<file path="src/rtl/load_store_unit_if.sv">
// Data-bus interface for the load/store unit: request/grant/read-valid handshake.
// The master drives the request fields; the slave (memory) returns grant and read data.
interface load_store_unit_if #(
    parameter int unsigned ADDR_W = 32,
    parameter int unsigned DATA_W = 32
);
    logic              req;
    logic              we;
    logic [ADDR_W-1:0] addr;
    logic [DATA_W-1:0] wdata;
    logic [3:0]        be;
    logic              gnt;
    logic              rvalid;
    logic [DATA_W-1:0] rdata;

    modport master (
        output req, we, addr, wdata, be,
        input  gnt, rvalid, rdata
    );

    modport slave (
        input  req, we, addr, wdata, be,
        output gnt, rvalid, rdata
    );
endinterface

</file>
<file path="src/rtl/load_store_unit.sv">
// Load/store unit: runs one data-bus access per load/store, aligns store data into
// byte lanes, extracts and extends load data, and stalls the core until the access ends.
// Optional feature macro: LSU_MISALIGN_TRAP_EN (trap misaligned H/W accesses instead of
// masking the low address bits).
module load_store_unit #(
    parameter int unsigned ADDR_W = 32,
    parameter int unsigned DATA_W = 32
) (
    input  logic              clk,
    input  logic              rst,
    input  logic              mem_read_en,
    input  logic              mem_write_en,
    input  logic [2:0]        funct3,
    input  logic [ADDR_W-1:0] addr,
    input  logic [DATA_W-1:0] store_data,
    output logic              stall,
    output logic [DATA_W-1:0] data_memory_output,
    output logic              load_valid,
    output logic              misaligned,
    load_store_unit_if.master dbus
);

    typedef enum logic [1:0] {StIdle, StReq, StWaitR, StDone} state_e;

    state_e            state_q;
    logic              req_q;
    logic              we_q;
    logic [ADDR_W-1:0] addr_q;
    logic [DATA_W-1:0] wdata_q;
    logic [3:0]        be_q;
    logic [1:0]        off_q;
    logic              size_h_q;
    logic              size_w_q;
    logic              sign_q;
    logic [DATA_W-1:0] dmo_q;
    logic              load_valid_q;
    logic              misaligned_q;

    logic              access;
    logic              size_h;
    logic              size_w;
    logic [1:0]        off;
    logic              trap;
    logic [3:0]        be_d;
    logic [DATA_W-1:0] wdata_d;
    logic [DATA_W-1:0] shifted;
    logic [DATA_W-1:0] load_ext;

    assign access = mem_read_en | mem_write_en;
    // funct3[1:0] = 11 falls into the word case along with 10
    assign size_h = (funct3[1:0] == 2'b01);
    assign size_w = funct3[1];

`ifdef LSU_MISALIGN_TRAP_EN
    assign off  = addr[1:0];
    assign trap = (size_h & addr[0]) | (size_w & (addr[1:0] != 2'b00));
`else
    // Mask low address bits to the access size so the access is always aligned
    assign off  = {addr[1] & ~size_w, addr[0] & ~size_h & ~size_w};
    assign trap = 1'b0;
`endif

    // Store lane placement: replicate the datum and enable only the addressed lanes
    always_comb begin
        be_d    = 4'b0001 << off;
        wdata_d = {4{store_data[7:0]}};
        if (size_w) begin
            be_d    = 4'b1111;
            wdata_d = store_data;
        end else if (size_h) begin
            be_d    = 4'b0011 << off;
            wdata_d = {2{store_data[15:0]}};
        end
    end

    assign shifted = dbus.rdata >> {off_q, 3'b000};

    // Load extraction: pick the addressed byte/half and sign- or zero-extend it
    always_comb begin
        load_ext = {{24{sign_q & shifted[7]}}, shifted[7:0]};
        if (size_w_q) begin
            load_ext = shifted;
        end else if (size_h_q) begin
            load_ext = {{16{sign_q & shifted[15]}}, shifted[15:0]};
        end
    end

    // Access FSM with registered bus request fields and registered result outputs
    always_ff @(posedge clk) begin
        if (rst) begin
            state_q      <= StIdle;
            req_q        <= 1'b0;
            we_q         <= 1'b0;
            addr_q       <= '0;
            wdata_q      <= '0;
            be_q         <= 4'b0000;
            off_q        <= 2'b00;
            size_h_q     <= 1'b0;
            size_w_q     <= 1'b0;
            sign_q       <= 1'b0;
            dmo_q        <= '0;
            load_valid_q <= 1'b0;
            misaligned_q <= 1'b0;
        end else begin
            load_valid_q <= 1'b0;
            misaligned_q <= 1'b0;
            unique case (state_q)
                StIdle: begin
                    if (access) begin
                        // Store wins when both enables are high
                        we_q     <= mem_write_en;
                        addr_q   <= {addr[ADDR_W-1:2], 2'b00};
                        wdata_q  <= wdata_d;
                        be_q     <= be_d;
                        off_q    <= off;
                        size_h_q <= size_h;
                        size_w_q <= size_w;
                        sign_q   <= ~funct3[2];
                        if (trap) begin
                            state_q      <= StDone;
                            misaligned_q <= 1'b1;
                            if (!mem_write_en) begin
                                dmo_q        <= '0;
                                load_valid_q <= 1'b1;
                            end
                        end else begin
                            state_q <= StReq;
                            req_q   <= 1'b1;
                        end
                    end
                end
                StReq: begin
                    if (dbus.gnt) begin
                        req_q   <= 1'b0;
                        state_q <= we_q ? StDone : StWaitR;
                    end
                end
                StWaitR: begin
                    if (dbus.rvalid) begin
                        dmo_q        <= load_ext;
                        load_valid_q <= 1'b1;
                        state_q      <= StDone;
                    end
                end
                StDone: begin
                    state_q <= StIdle;
                end
            endcase
        end
    end

    // Stall covers the request-recognition cycle and every bus cycle, but not DONE
    assign stall = ((state_q == StIdle) & access) | (state_q == StReq) | (state_q == StWaitR);

    assign data_memory_output = dmo_q;
    assign load_valid         = load_valid_q;
    assign misaligned         = misaligned_q;

    assign dbus.req   = req_q;
    assign dbus.we    = we_q;
    assign dbus.addr  = addr_q;
    assign dbus.wdata = wdata_q;
    assign dbus.be    = be_q;

endmodule
</file>
<file path="src/flat_wrapper.sv">
// flat-port wrapper written by rule: the top's interface ports become plain ports
module load_store_unit_flat 
#(
    parameter int unsigned ADDR_W = 32,
    parameter int unsigned DATA_W = 32
)
  (clk, rst, mem_read_en, mem_write_en, funct3, addr, store_data, stall, data_memory_output, load_valid, misaligned, dbus_req, dbus_we, dbus_addr, dbus_wdata, dbus_be, dbus_gnt, dbus_rvalid, dbus_rdata);
  load_store_unit_if #(.ADDR_W(ADDR_W), .DATA_W(DATA_W)) dbus_i ();
  input  logic clk;
  input  logic rst;
  input  logic mem_read_en;
  input  logic mem_write_en;
  input  logic [2:0] funct3;
  input  logic [ADDR_W-1:0] addr;
  input  logic [DATA_W-1:0] store_data;
  output logic stall;
  output logic [DATA_W-1:0] data_memory_output;
  output logic load_valid;
  output logic misaligned;
  output wire logic [$bits(dbus_i.req)-1:0] dbus_req;
  output wire logic [$bits(dbus_i.we)-1:0] dbus_we;
  output wire logic [$bits(dbus_i.addr)-1:0] dbus_addr;
  output wire logic [$bits(dbus_i.wdata)-1:0] dbus_wdata;
  output wire logic [$bits(dbus_i.be)-1:0] dbus_be;
  input wire logic [$bits(dbus_i.gnt)-1:0] dbus_gnt;
  input wire logic [$bits(dbus_i.rvalid)-1:0] dbus_rvalid;
  input wire logic [$bits(dbus_i.rdata)-1:0] dbus_rdata;
  assign dbus_req = dbus_i.req;
  assign dbus_we = dbus_i.we;
  assign dbus_addr = dbus_i.addr;
  assign dbus_wdata = dbus_i.wdata;
  assign dbus_be = dbus_i.be;
  assign dbus_i.gnt = dbus_gnt;
  assign dbus_i.rvalid = dbus_rvalid;
  assign dbus_i.rdata = dbus_rdata;
  load_store_unit #(.ADDR_W(ADDR_W), .DATA_W(DATA_W)) u_core (.clk(clk), .rst(rst), .mem_read_en(mem_read_en), .mem_write_en(mem_write_en), .funct3(funct3), .addr(addr), .store_data(store_data), .stall(stall), .data_memory_output(data_memory_output), .load_valid(load_valid), .misaligned(misaligned), .dbus(dbus_i));
endmodule
</file>
<file path="config.mk">
export PLATFORM = ihp-sg13g2
export DESIGN_NAME = load_store_unit_flat
export DESIGN_NICKNAME = d
export VERILOG_FILES = /design/src/rtl/load_store_unit_if.sv /design/src/rtl/load_store_unit.sv /design/src/flat_wrapper.sv
export SDC_FILE = /design/constraint.sdc
export NUM_CORES = 1
export LEC_CHECK = 0
export BUFFER_PORTS_ARGS = -buffer_cell sg13g2_buf_2
export CORE_MARGIN = 20
export CORE_UTILIZATION = 40
export CTS_CLUSTER_DIAMETER = 120
export DETAILED_ROUTE_END_ITERATION = 12
export MAX_ROUTING_LAYER = Metal4
export PLACE_DENSITY = 0.71
export RECOVER_POWER = 50
export SYNTH_ARGS = -nofsm -noshare
export SYNTH_HDL_FRONTEND = slang
export SYNTH_SLANG_ARGS = --single-unit
</file>
<file path="constraint.sdc">
create_clock -name clk -period 1.9 [get_ports clk]
set_input_delay 0.38 -clock clk [delete_from_list [all_inputs] [get_ports clk]]
set_output_delay 0.38 -clock clk [all_outputs]
set_load 0.02 [all_outputs]
</file>
==> results of run 1 <==
## logic make-up after synthesis
family | synth area share
multiplexers | 0.0947
flip-flops | 0.517
other | 0.00142
AO/OA/AOI/OAI | 0.134
AND/OR/NAND/NOR | 0.183
buffers and inverters | 0.0700
## through the flow
step,power (uW),hold WS [ns],cell area (sq um),std cells,util
CTS,6100,0.225,13500,948,0.546
global route,6230,0.233,13300,948,0.539
floorplan,3890,0.300,11000,704,-
finish,6020,0.253,13300,948,0.539
global placement,4150,0.273,12700,927,0.515
detailed placement,4160,0.277,12700,927,0.515
## how the worst max path moves through the flow
stage / to / slack (ns)
5_1_grt: u_core.dbus.wdata[22]$_SDFFE_PP0P_ / 0.35
3_5_place_dp: u_core.dbus.be[0]$_SDFFE_PP0P_ / 0.40
6_report: u_core.data_memory_output[6]$_SDFFE_PP0P_ / 0.49
4_1_cts: u_core.dbus.addr[16]$_SDFFE_PP0P_ / 0.48
3_3_place_gp: u_core.off_q[0]$_SDFFE_PP0P_ / 0.45
2_1_floorplan: u_core.data_memory_output[21]$_SDFFE_PP0P_ / 0.81
## synthesized netlist by cell type, drive strengths merged
| cell type | number |
|---|---|
| a21oi | 102 |
| a221oi | 8 |
| a22oi | 1 |
| and2 | 2 |
| buf | 52 |
| dfrbpq | 108 |
| inv | 6 |
| mux2 | 49 |
| mux4 | 2 |
| nand2 | 127 |
| nand2b | 11 |
| nand3 | 15 |
| nand3b | 4 |
| nor2 | 42 |
| nor2b | 7 |
| nor3 | 19 |
| o21ai | 29 |
| or2 | 8 |
| or3 | 1 |
| tiehi | 1 |
| tielo | 1 |
## worst reg2reg max path: stages, from the launching register on
cell      delay, ns
dfrbpq_1       0.27
buf_1          0.20
buf_1          0.20
buf_1          0.19
mux2_1         0.21
or2_1          0.11
nand3_1        0.05
a21oi_1        0.06
## area by class of cell
type,count,area share
Multi-Input combinational cell,427,0.316
Clock buffer,17,0.0563
Timing Repair Buffer,275,0.165
Sequential cell,108,0.398
Tie cell,111,0.0605
Clock inverter,4,0.00164
Inverter,6,0.00245
## per-layer routing
| layer | global-route usage | up-vias | wire, microns |
|---|---|---|---|
| Metal1 | - | 2699 | - |
| Metal2 | 0.205 | 2223 | 13400 |
| Metal5 | - | - | 0 |
| Metal3 | 0.138 | 57 | 11400 |
| Metal4 | 0 | 0 | 280 |
## power breakdown
| group | switching [uW] | internal (uW) |
|---|---|---|
| Sequential | 57.9 | 3290 |
| Combinational | 463 | 287 |
| Clock | 650 | 1270 |
| Total | 1170 | 4840 |
## state kept, by name, summed over array words and instances (netlist names)
register                   count
u_core.load_valid              1
u_core.size_w_q                1
u_core.dbus.we                 1
u_core.data_memory_output     32
u_core.sign_q                  1
u_core.dbus.wdata             32
u_core.dbus.be                 4
u_core.size_h_q                1
u_core.dbus.addr              30
u_core.dbus.req                1
u_core.off_q                   2
u_core.state_q                 2
==> summary.md, run 1 <==
| Metric | Value |
|---|---|
| Status | `finished with violations` |
| Failing checks | `max-fanout violations` |
| Syn avg cell area | `17.2 sq um` |
| Placer Congestion | `between 0.7 and 0.8` |
| Port Buffers | `between 200 and 250` |
| CTS tree | `built` |
| Clock H-tree levels | `4` |
| Synth Cell Area | `10,200 sq um` |
| Area growth from synthesis to layout | `30.1%` |
| Tap cell count | `0` |
| Post-CTS sizing | `0` |
| GRT Util Overall | `0.116` |
| Most used cell, CP | `buf_1` |
| Root buf cell | `buf_8` |
| Minimum clock period | `roughly 1.4 ns` |
| CTS sink cnt | `around 110` |
| GR Overflow Total | `0` |
| Slew Limit Fails | `0` |
| Routed len/inst | `roughly 26 microns` |
| Core area | `around 25,000 sq um` |
| Row Count | `41` |
| I/O Pins | `210` |
| Critical path's slowest cell | `dfrbpq_1` |
| Pwr Density | `~450 nW/um^2` |
| Share of the synthesized area in the top cell type | `0.517` |
| WHS Endpoint | `u_core.dbus.addr[28]$_SDFFE_PP0P_` |
| DRT Pass-1 Iters | `4` |
| Period Utilization, post-route | `0.744` |
| Post-CTS Hold Buffers | `0` |
| Reg2reg end | `u_core.data_memory_output[6]$_SDFFE_PP0P_` |
| Max-fanout violation count | `1` |
| Register bit total from synthesis | `108` |
| RSZ-0062 raised after global routing | `no` |
| Worst Clk Skew | `~0.0035 ns` |
| Share of layout cells above drive strength 1 | `0.151` |
| DP Wirelength | `between 20,000 and 25,000 microns` |
| CP Max Fanout | `8` |
| Vias in the first global route | `around 5,300` |
| Die Y-Extent | `~200 microns` |
| RR Startpoint | `u_core.off_q[0]$_SDFFE_PP0P_` |
| Max-Cap Viols | `0` |
| Vias | `4,979` |
| Largest cells by area after synthesis | `dfrbpq_1, nand2_1, mux2_1` |
| R2R cell count | `7` |
| Area of the multi-input gates | `4210 sq um` |
| Setup_tns | `0 ns` |
| WHS Path Cells | `3` |
| Worst EP required | `about 2.1 ns` |
| Initial antenna violation count | `0` |
| Pre-CTS WS | `between 0.3 and 0.4 ns` |
| Setup CP Type | `flop to flop` |
| Diode count | `0` |
| Initial Utilization | `0.414` |
| Min-delay src | `addr[28]` |
| Clock Latency Late Sink | `roughly 0.30 ns` |
| Mapped Cells | `between 500 and 600` |
| # setup viols final | `0` |
| Slew margin rel. | `0.850` |
| Most common cell after layout, fill and taps aside | `buf_1` |
| Endpoint class of the critical path | `flop` |
| CP Launch Point | `u_core.off_q[0]$_SDFFE_PP0P_` |
| Worst Path Buf+Inv | `3` |
| Post-route DRC | `0` |
| Fmax | `0.707 GHz` |
| Register clock-pin slew on the reported worst setup and hold paths | `approximately 0.030 ns` |
| Final hold viol count | `0` |
| YS warnings | `1` |
| Crit path launch type | `flop` |
| Part of the Yosys area used for sequential elements | `0.517` |
| DIE AREA | `40,000 sq um` |
| Vias per cell | `5.25` |
| First-pass GRT wire length | `between 30,000 and 40,000 microns` |
| Commonest non-fill, non-tap cells in the layout | `buf_1, nand2_1, buf_2, dfrbpq_1, tiehi` |
| FF-to-FF setup slack | `0.49 ns` |
| NumNets Final | `1,051` |
| Largest stage delay on the critical path | `~0.27 ns` |
| Yosys top cell by area | `dfrbpq_1` |
| DRT iter0 DRCs | `around 180` |
| Pin count of the biggest net entering global routing | `17` |
| Post-CTS setup repair buffer count | `0` |
| Critical path arrival | `approximately 1.6 ns` |
| Static leakage | `around 0.77 uW` |
| Die Wd | `roughly 200 microns` |
| Crit path depth | `7` |
| Worst setup margin | `just under 0.5 ns` |
| Routed Antenna Nets | `0` |
| Yosys cell types | `29` |
| CTS Buf Count | `17` |
| Slew at the pin with the worst max-slew slack | `between 0.3 and 0.4 ns` |
| Clock Path Buffers | `2` |
| Number of fill cells | `around 1,500` |
| CP top delay family | `buffers and inverters` |
| Crit-path cells | `buf_1 > buf_1 > buf_1 > mux2_1 > or2_1 > nand3_1 > a21oi_1` |
| HP Class | `input pin to flop` |
| Worst vdd ir | `7.74 mV` |
| Reg area | `approximately 5300 sq um` |
| DRT Wirelength | `about 25,000 microns` |
Note: power is estimated with default switching activity, not from simulation.
==> inputs of run 2 (changes only) <==
--- a/config.mk
+++ b/config.mk
@@ -11,7 +11,7 @@
 export CTS_CLUSTER_DIAMETER = 120
 export DETAILED_ROUTE_END_ITERATION = 12
 export MAX_ROUTING_LAYER = Metal4
-export PLACE_DENSITY = 0.71
+export PLACE_DENSITY = 0.73
 export RECOVER_POWER = 50
 export SYNTH_ARGS = -nofsm -noshare
 export SYNTH_HDL_FRONTEND = slang
==> constraint.sdc (replaced) <==
create_clock -name clk -period 1.29 [get_ports clk]
set_input_delay 0.258 -clock clk [delete_from_list [all_inputs] [get_ports clk]]
set_output_delay 0.258 -clock clk [all_outputs]
set_load 0.02 [all_outputs]
==> run 2 against run 1 <==
The run still ends with max-fanout violations unresolved. Global-route usage about the same. Die area unchanged. First-iteration DRC count increased by 3.9%. Clock-buffer cell count unchanged. Critical path type is now flop to output pin. Sequential power increased by 47%. Clock power increased by 47%. Via count increased by 0.66%. Wire length increased by 0.28%. Combinational power increased by 57%. Power increased by 48%. Largest power group unchanged.
==> summary.md, run 2 (synthesis results as in run 1) <==
| Metric | Value |
|---|---|
| Vias per cell | `5.23 (-0.39%)` |
| Most common cell after layout, fill and taps aside | `buf_1` |
| Setup CP Type | `flop to output pin` |
| Slew Limit Fails | `0 (unchanged)` |
| GR Overflow Total | `0 (unchanged)` |
| Static leakage | `0.760 uW (-1.0%)` |
| Minimum clock period | `roughly 1.2 ns` |
| Min-delay src | `addr[21]` |
| Max-fanout violation count | `1 (unchanged)` |
| RR Startpoint | `u_core.off_q[0]$_SDFFE_PP0P_` |
| Tap cell count | `0 (unchanged)` |
| DRT iter0 DRCs | `188 (+3.9%)` |
| Clock H-tree levels | `4 (unchanged)` |
| Cell count after placement | `936 (+0.97%)` |
| Share of layout cells above drive strength 1 | `0.168 (+0.0172)` |
| Root buf cell | `buf_8` |
| Worst Clk Skew | `0.00431 ns (+0.000805 ns)` |
| Worst EP required | `1.03 ns (-1.05 ns)` |
| Design area | `13,500 sq um (+1.6%)` |
| DIE AREA | `40,000 sq um (unchanged)` |
| Placer Congestion | `0.742 (-1.3%)` |
| First-pass GRT wire length | `37,700 microns (+0.91%)` |
| Slew margin rel. | `0.857 (+0.00754)` |
| Worst vdd ir | `5.90 mV (-24%)` |
| Routed Antenna Nets | `0 (unchanged)` |
| DP Wirelength | `20,900 microns (about the same)` |
| Final Total Pwr | `8930 uW (+48%)` |
| I/O Pins | `210 (unchanged)` |
| CP Max Fanout | `7 (-1)` |
| Clock Latency Late Sink | `0.30 ns (about the same)` |
| CP Launch Point | `u_core.state_q[0]$_SDFFE_PP0P_` |
| NumNets Final | `1,061 (+0.95%)` |
| Area after DPL | `12,900 sq um (+1.6%)` |
| Vias | `5,012 (+0.66%)` |
| Critical path arrival | `0.96 ns (-0.63 ns)` |
| Fmax | `approximately 0.82 GHz` |
| DRT Wirelength | `25,100 microns (+0.28%)` |
| Initial antenna violation count | `0 (unchanged)` |
| Crit-path cells | `nor3_2 > nor2b_1 > a21oi_1 > buf_2` |
| Port Buffers | `206 (unchanged)` |
| Diode count | `0 (unchanged)` |
| CTS Buf Count | `17 (unchanged)` |
| Number of fill cells | `1,443 (-2.0%)` |
| Commonest non-fill, non-tap cells in the layout | `buf_1, nand2_1, buf_2, dfrbpq_1, tiehi` |
| DRT Pass-1 Iters | `4 (unchanged)` |
| Post-CTS Hold Buffers | `0 (unchanged)` |
| Final hold viol count | `0 (unchanged)` |
| Die Wd | `200 microns (unchanged)` |
| Setup_tns | `0 ns (unchanged)` |
| Pin count of the biggest net entering global routing | `17 (unchanged)` |
| Die Y-Extent | `200 microns (unchanged)` |
| Clock Path Buffers | `2 (unchanged)` |
| Endpoint class of the critical path | `output pin` |
| Row Count | `41 (unchanged)` |
| CTS tree | `built` |
| Critical path's slowest cell | `dfrbpq_1` |
| Initial Utilization | `0.414 (unchanged)` |
| Non-Filler Instances | `958 (+1.1%)` |
| Post-route DRC | `0 (unchanged)` |
| Register clock-pin slew on the reported worst setup and hold paths | `0.03 ns (about the same)` |
| Core area | `24,700 sq um (unchanged)` |
| RSZ-0062 raised after global routing | `no` |
| Status | `finished with violations` |
| Largest stage delay on the critical path | `0.24 ns (-0.03 ns)` |
| Routed len/inst | `26.2 microns (-0.76%)` |
| Area growth from synthesis to layout | `32.2%` |
| GRT Util Overall | `0.117 (+0.000477)` |
| Slew at the pin with the worst max-slew slack | `0.358 ns (-0.0189 ns)` |
| Reg area | `5290 sq um (unchanged)` |
| Pwr Density | `660 nW/um^2 (+46%)` |
| CTS sink cnt | `108 (unchanged)` |
| Period Utilization, post-route | `0.945` |
| Failing checks | `max-fanout violations` |
| HP Class | `input pin to flop` |
| Crit path launch type | `flop` |
| # setup viols final | `0 (unchanged)` |
| Max-Cap Viols | `0 (unchanged)` |
| Vias in the first global route | `5,343 (+0.75%)` |
| WHS | `0.125 ns (-0.128 ns)` |
| Area of the multi-input gates | `4220 sq um (+0.30%)` |
## run 2: changes by cell type in the layout (fill, tap and decap cells not counted), sizes merged
cell	before	now
buf	292	302
## run 2: where the power goes
group	internal [uW]	switching (uW)	total (uW)
sequential	4850	84.3	4930
combinational	487	694	1180
clock	1870	950	2820
## run 2: metrics by stage
stage / util / worst slack [ns]
finish: 0.548 / 0.0704
global route: 0.548 / 0.000367
CTS: 0.554 / 0.00910
detailed placement: 0.523 / -0.0418
global placement: 0.523 / 0.104
floorplan: - / 0.257
## run 2: worst paths after layout
check,cells past startpoint,to,slack (ns)
setup / recovery,4,stall,0.07
setup reg to reg,6,u_core.data_memory_output[20]$_SDFFE_PP0P_,0.09
hold reg to reg,2,u_core.data_memory_output[14]$_SDFFE_PP0P_,0.28
hold / removal,3,u_core.dbus.addr[21]$_SDFFE_PP0P_,0.13
## run 2: worst max-delay path: cells and delay by family, from the launching register on
family | cells | cell delay, ns
AO/OA/AOI/OAI | 1 | 0.05
buffers and inverters | 1 | 0.12
flip-flops | 1 | 0.24
AND/OR/NAND/NOR | 2 | 0.26
## run 2: layer usage
metal,wire (microns),up-vias,track usage
Metal3,11500,56,0.135
Metal1,-,2710,-
Metal5,0,-,-
Metal2,13200,2246,0.209
Metal4,366,0,0
## run 2: timing repair
action,4_1_cts,5_1_grt
setup endpoints to repair,0,10
resized for setup,0,3
setup buffers,0,1
## run 2: final cells by class
class                   instances  share of cell area
repair buffers                285               0.178
clock buffers                  17              0.0554
multi-input cells             427               0.312
tie cells                     111              0.0596
flip-flops and latches        108               0.391
inverters                       6             0.00242
clock inverters                 4             0.00161
==> inputs of run 3 (changes only) <==
--- a/config.mk
+++ b/config.mk
@@ -6,10 +6,12 @@
 export NUM_CORES = 1
 export LEC_CHECK = 0
 export BUFFER_PORTS_ARGS = -buffer_cell sg13g2_buf_2
+export CORE_ASPECT_RATIO = 0.75
 export CORE_MARGIN = 20
 export CORE_UTILIZATION = 40
 export CTS_CLUSTER_DIAMETER = 120
 export DETAILED_ROUTE_END_ITERATION = 12
+export GPL_TIMING_DRIVEN = 0
 export MAX_ROUTING_LAYER = Metal4
 export PLACE_DENSITY = 0.73
 export RECOVER_POWER = 50
==> run 3 against run 2 <==
The run still ends with max-fanout violations unresolved. Flip-flop and latch count unchanged. Cell count is 2.5% higher. Clock-buffer cell count is the same. Critical endpoint is now u_core.data_memory_output[25]$_SDFFE_PP0P_. Largest cell class unchanged. Highest routed layer unchanged.
==> summary.md, run 3 (synthesis results as in run 1) <==
| Metric | Value |
|---|---|
| R2R cell count | `9 (+3)` |
| Worst EP required | `1.46 ns (+0.43 ns)` |
| Clock Latency Late Sink | `0.29 ns (about the same)` |
| Diode count | `0 (unchanged)` |
| Pwr Density | `642 nW/um^2 (-2.7%)` |
| DP Wirelength | `22,600 microns (+8.1%)` |
| Routed len/inst | `27.7 microns (+5.5%)` |
| DIE AREA | `40,100 sq um (+0.33%)` |
| Die Y-Extent | `179 microns (-11%)` |
| HP Class | `input pin to flop` |
| Post-CTS Hold Buffers | `0 (unchanged)` |
| Combinational group share of total power | `0.152 (+0.020)` |
| Setup CP Type | `flop to flop` |
| Status | `finished with violations` |
| Placer Congestion | `0.739 (-0.42%)` |
| DRT Pass-1 Iters | `4 (unchanged)` |
| Commonest non-fill, non-tap cells in the layout | `buf_2, nand2_1, tiehi, dfrbpq_1, a21oi_1` |
| Max-Cap Viols | `0 (unchanged)` |
| Slew Limit Fails | `0 (unchanged)` |
| WHS Endpoint | `u_core.dbus.addr[21]$_SDFFE_PP0P_` |
| Pin count of the biggest net entering global routing | `17 (unchanged)` |
| Worst Clk Skew | `0.00509 ns (+0.000776 ns)` |
| Static leakage | `0.726 uW (-4.5%)` |
| Fmax | `0.815 GHz (-0.55%)` |
| Non-Filler Instances | `982 (+2.5%)` |
| Register clock-pin slew on the reported worst setup and hold paths | `0.03 ns (about the same)` |
| Port Buffers | `206 (unchanged)` |
| CP Max Fanout | `8 (+1)` |
| Crit path launch type | `flop` |
| Slew margin rel. | `0.856 (-0.00145)` |
| NumNets Final | `1,085 (+2.3%)` |
| P_sw | `1810 uW (+4.8%)` |
| GR Overflow Total | `0 (unchanged)` |
| CTS Buf Count | `17 (unchanged)` |
| Initial Utilization | `0.420 (+0.00530)` |
| Period Utilization, post-route | `0.951 (+0.00524)` |
| Reg2reg end | `u_core.data_memory_output[25]$_SDFFE_PP0P_` |
| Slew at the pin with the worst max-slew slack | `0.362 ns (+0.00363 ns)` |
| Most common cell after layout, fill and taps aside | `buf_2` |
| Initial antenna violation count | `0 (unchanged)` |
| Row Count | `35 (-15%)` |
| Final hold viol count | `0 (unchanged)` |
| Vias per cell | `5.24 (+0.22%)` |
| CTS sink cnt | `108 (unchanged)` |
| RR Startpoint | `u_core.off_q[0]$_SDFFE_PP0P_` |
| Clock Path Buffers | `2 (unchanged)` |
| Cell count after placement | `954 (+1.9%)` |
| Tap cell count | `0 (unchanged)` |
| WHS Path Cells | `3 (unchanged)` |
| Critical path arrival | `1.40 ns (+0.44 ns)` |
| Post-route DRC | `0 (unchanged)` |
| I/O Pins | `210 (unchanged)` |
| Failing checks | `max-fanout violations` |
| Core Util, Final | `0.585 (+0.0371)` |
| Core area | `24,400 sq um (-1.3%)` |
| Area growth from synthesis to layout | `39.4%` |
| # setup viols final | `0 (unchanged)` |
| Share of layout cells above drive strength 1 | `0.302 (+0.134)` |
| FF-to-FF setup slack | `0.06 ns (-0.03 ns)` |
| CTS tree | `built` |
| Clock H-tree levels | `4 (unchanged)` |
| First-pass GRT wire length | `39,400 microns (+4.5%)` |
| Min-delay src | `addr[21]` |
| Root buf cell | `buf_8` |
| Routed Antenna Nets | `0 (unchanged)` |
| Internal power | `7340 uW (+2.0%)` |
| Endpoint class of the critical path | `flop` |
| WHS | `0.130 ns (+0.00469 ns)` |
| GRT Util Overall | `0.123 (+0.00655)` |
| Vias in the first global route | `5,480 (+2.6%)` |
| Switching fraction of total power | `0.198 (+0.00424)` |
| Clock Power Share | `0.310 (-0.005)` |
| DRT Wirelength | `27,200 microns (+8.2%)` |
| Max-fanout violation count | `1 (unchanged)` |
| Minimum clock period | `1.23 ns (+0.00676 ns)` |
| DRT iter0 DRCs | `187 (-0.53%)` |
| Vias | `5,149 (+2.7%)` |
| Worst vdd ir | `22.9 mV (+290%)` |
| Die Wd | `225 microns (+12%)` |
| Reg power frac | `0.538 (-0.014)` |
[run 3: layout make-up]
cell class,count,area (sq um)
buffer,51,682
sequential,108,5290
clock buffer,17,749
inverter,6,32.7
clock inverter,4,21.8
tie,111,806
fill,1335,10100
timing repair buffer,258,2430
multi-input combinational,427,4240
[run 3: timing repair]
action,4_1_cts,5_1_grt
pin swaps,1,2
gates resized for setup,29,19
setup buffers,2,6
hold endpoints to repair,0,0
setup endpoints to repair,93,82
[run 3: through the flow]
stage,instance area [sq um],total power [uW],setup TNS (ns),setup slack [ns]
detailed placement,13200,6280,-23.10,-0.398
floorplan,11000,5720,0,0.257
CTS,14100,9180,-0.0447,-0.0210
global placement,12900,6210,0,0.0935
finish,14300,9160,0,0.0637
global route,14300,9450,-0.00382,-0.00201
[run 3: power by group through the flow]
stage          Sequential (uW)  Combinational (uW)  Clock (uW)
3_5_place_dp              4970                1320           0
4_1_cts                   4930                1360        2890
2_1_floorplan             5080                 639           0
3_3_place_gp              4960                1250           0
5_1_grt                   4940                1510        3000
6_report                  4930                1390        2840
[run 3: worst max-delay path, cell delays in order (launching register included)]
cell and delay, ns:
dfrbpq_2 0.19, buf_16 0.08, buf_16 0.07, mux2_2 0.14, mux4_1 0.16, nand3b_1 0.13
buf_8 0.12, buf_16 0.08, buf_16 0.08, a21oi_2 0.06
[run 3: worst max path at each step]
| stage | from | endpoint | slack, ns | depth (start not counted) |
|---|---|---|---|---|
| 4_1_cts | u_core.state_q[1]$_SDFFE_PP0P_ | u_core.data_memory_output[23]$_SDFFE_PP0P_ | -0.02 | 9 |
| 6_report | u_core.off_q[0]$_SDFFE_PP0P_ | u_core.data_memory_output[25]$_SDFFE_PP0P_ | 0.06 | 9 |
| 2_1_floorplan | u_core.off_q[0]$_SDFFE_PP0P_ | u_core.data_memory_output[21]$_SDFFE_PP0P_ | 0.26 | 7 |
| 5_1_grt | u_core.off_q[0]$_SDFFE_PP0P_ | u_core.data_memory_output[24]$_SDFFE_PP0P_ | -0.002 | 9 |
| 3_3_place_gp | funct3[1] | u_core.dbus.wdata[13]$_SDFFE_PP0P_ | 0.09 | 6 |
| 3_5_place_dp | u_core.state_q[1]$_SDFFE_PP0P_ | u_core.dbus.addr[18]$_SDFFE_PP0P_ | -0.40 | 10 |
[run 3: layer usage]
metal	routed length, microns	GRT usage	vias to the layer above	share of wire
Metal4	566	0	0	0.021
Metal5	0	-	-	0
Metal1	-	-	2767	-
Metal3	12500	0.149	78	0.46
Metal2	14200	0.212	2304	0.52
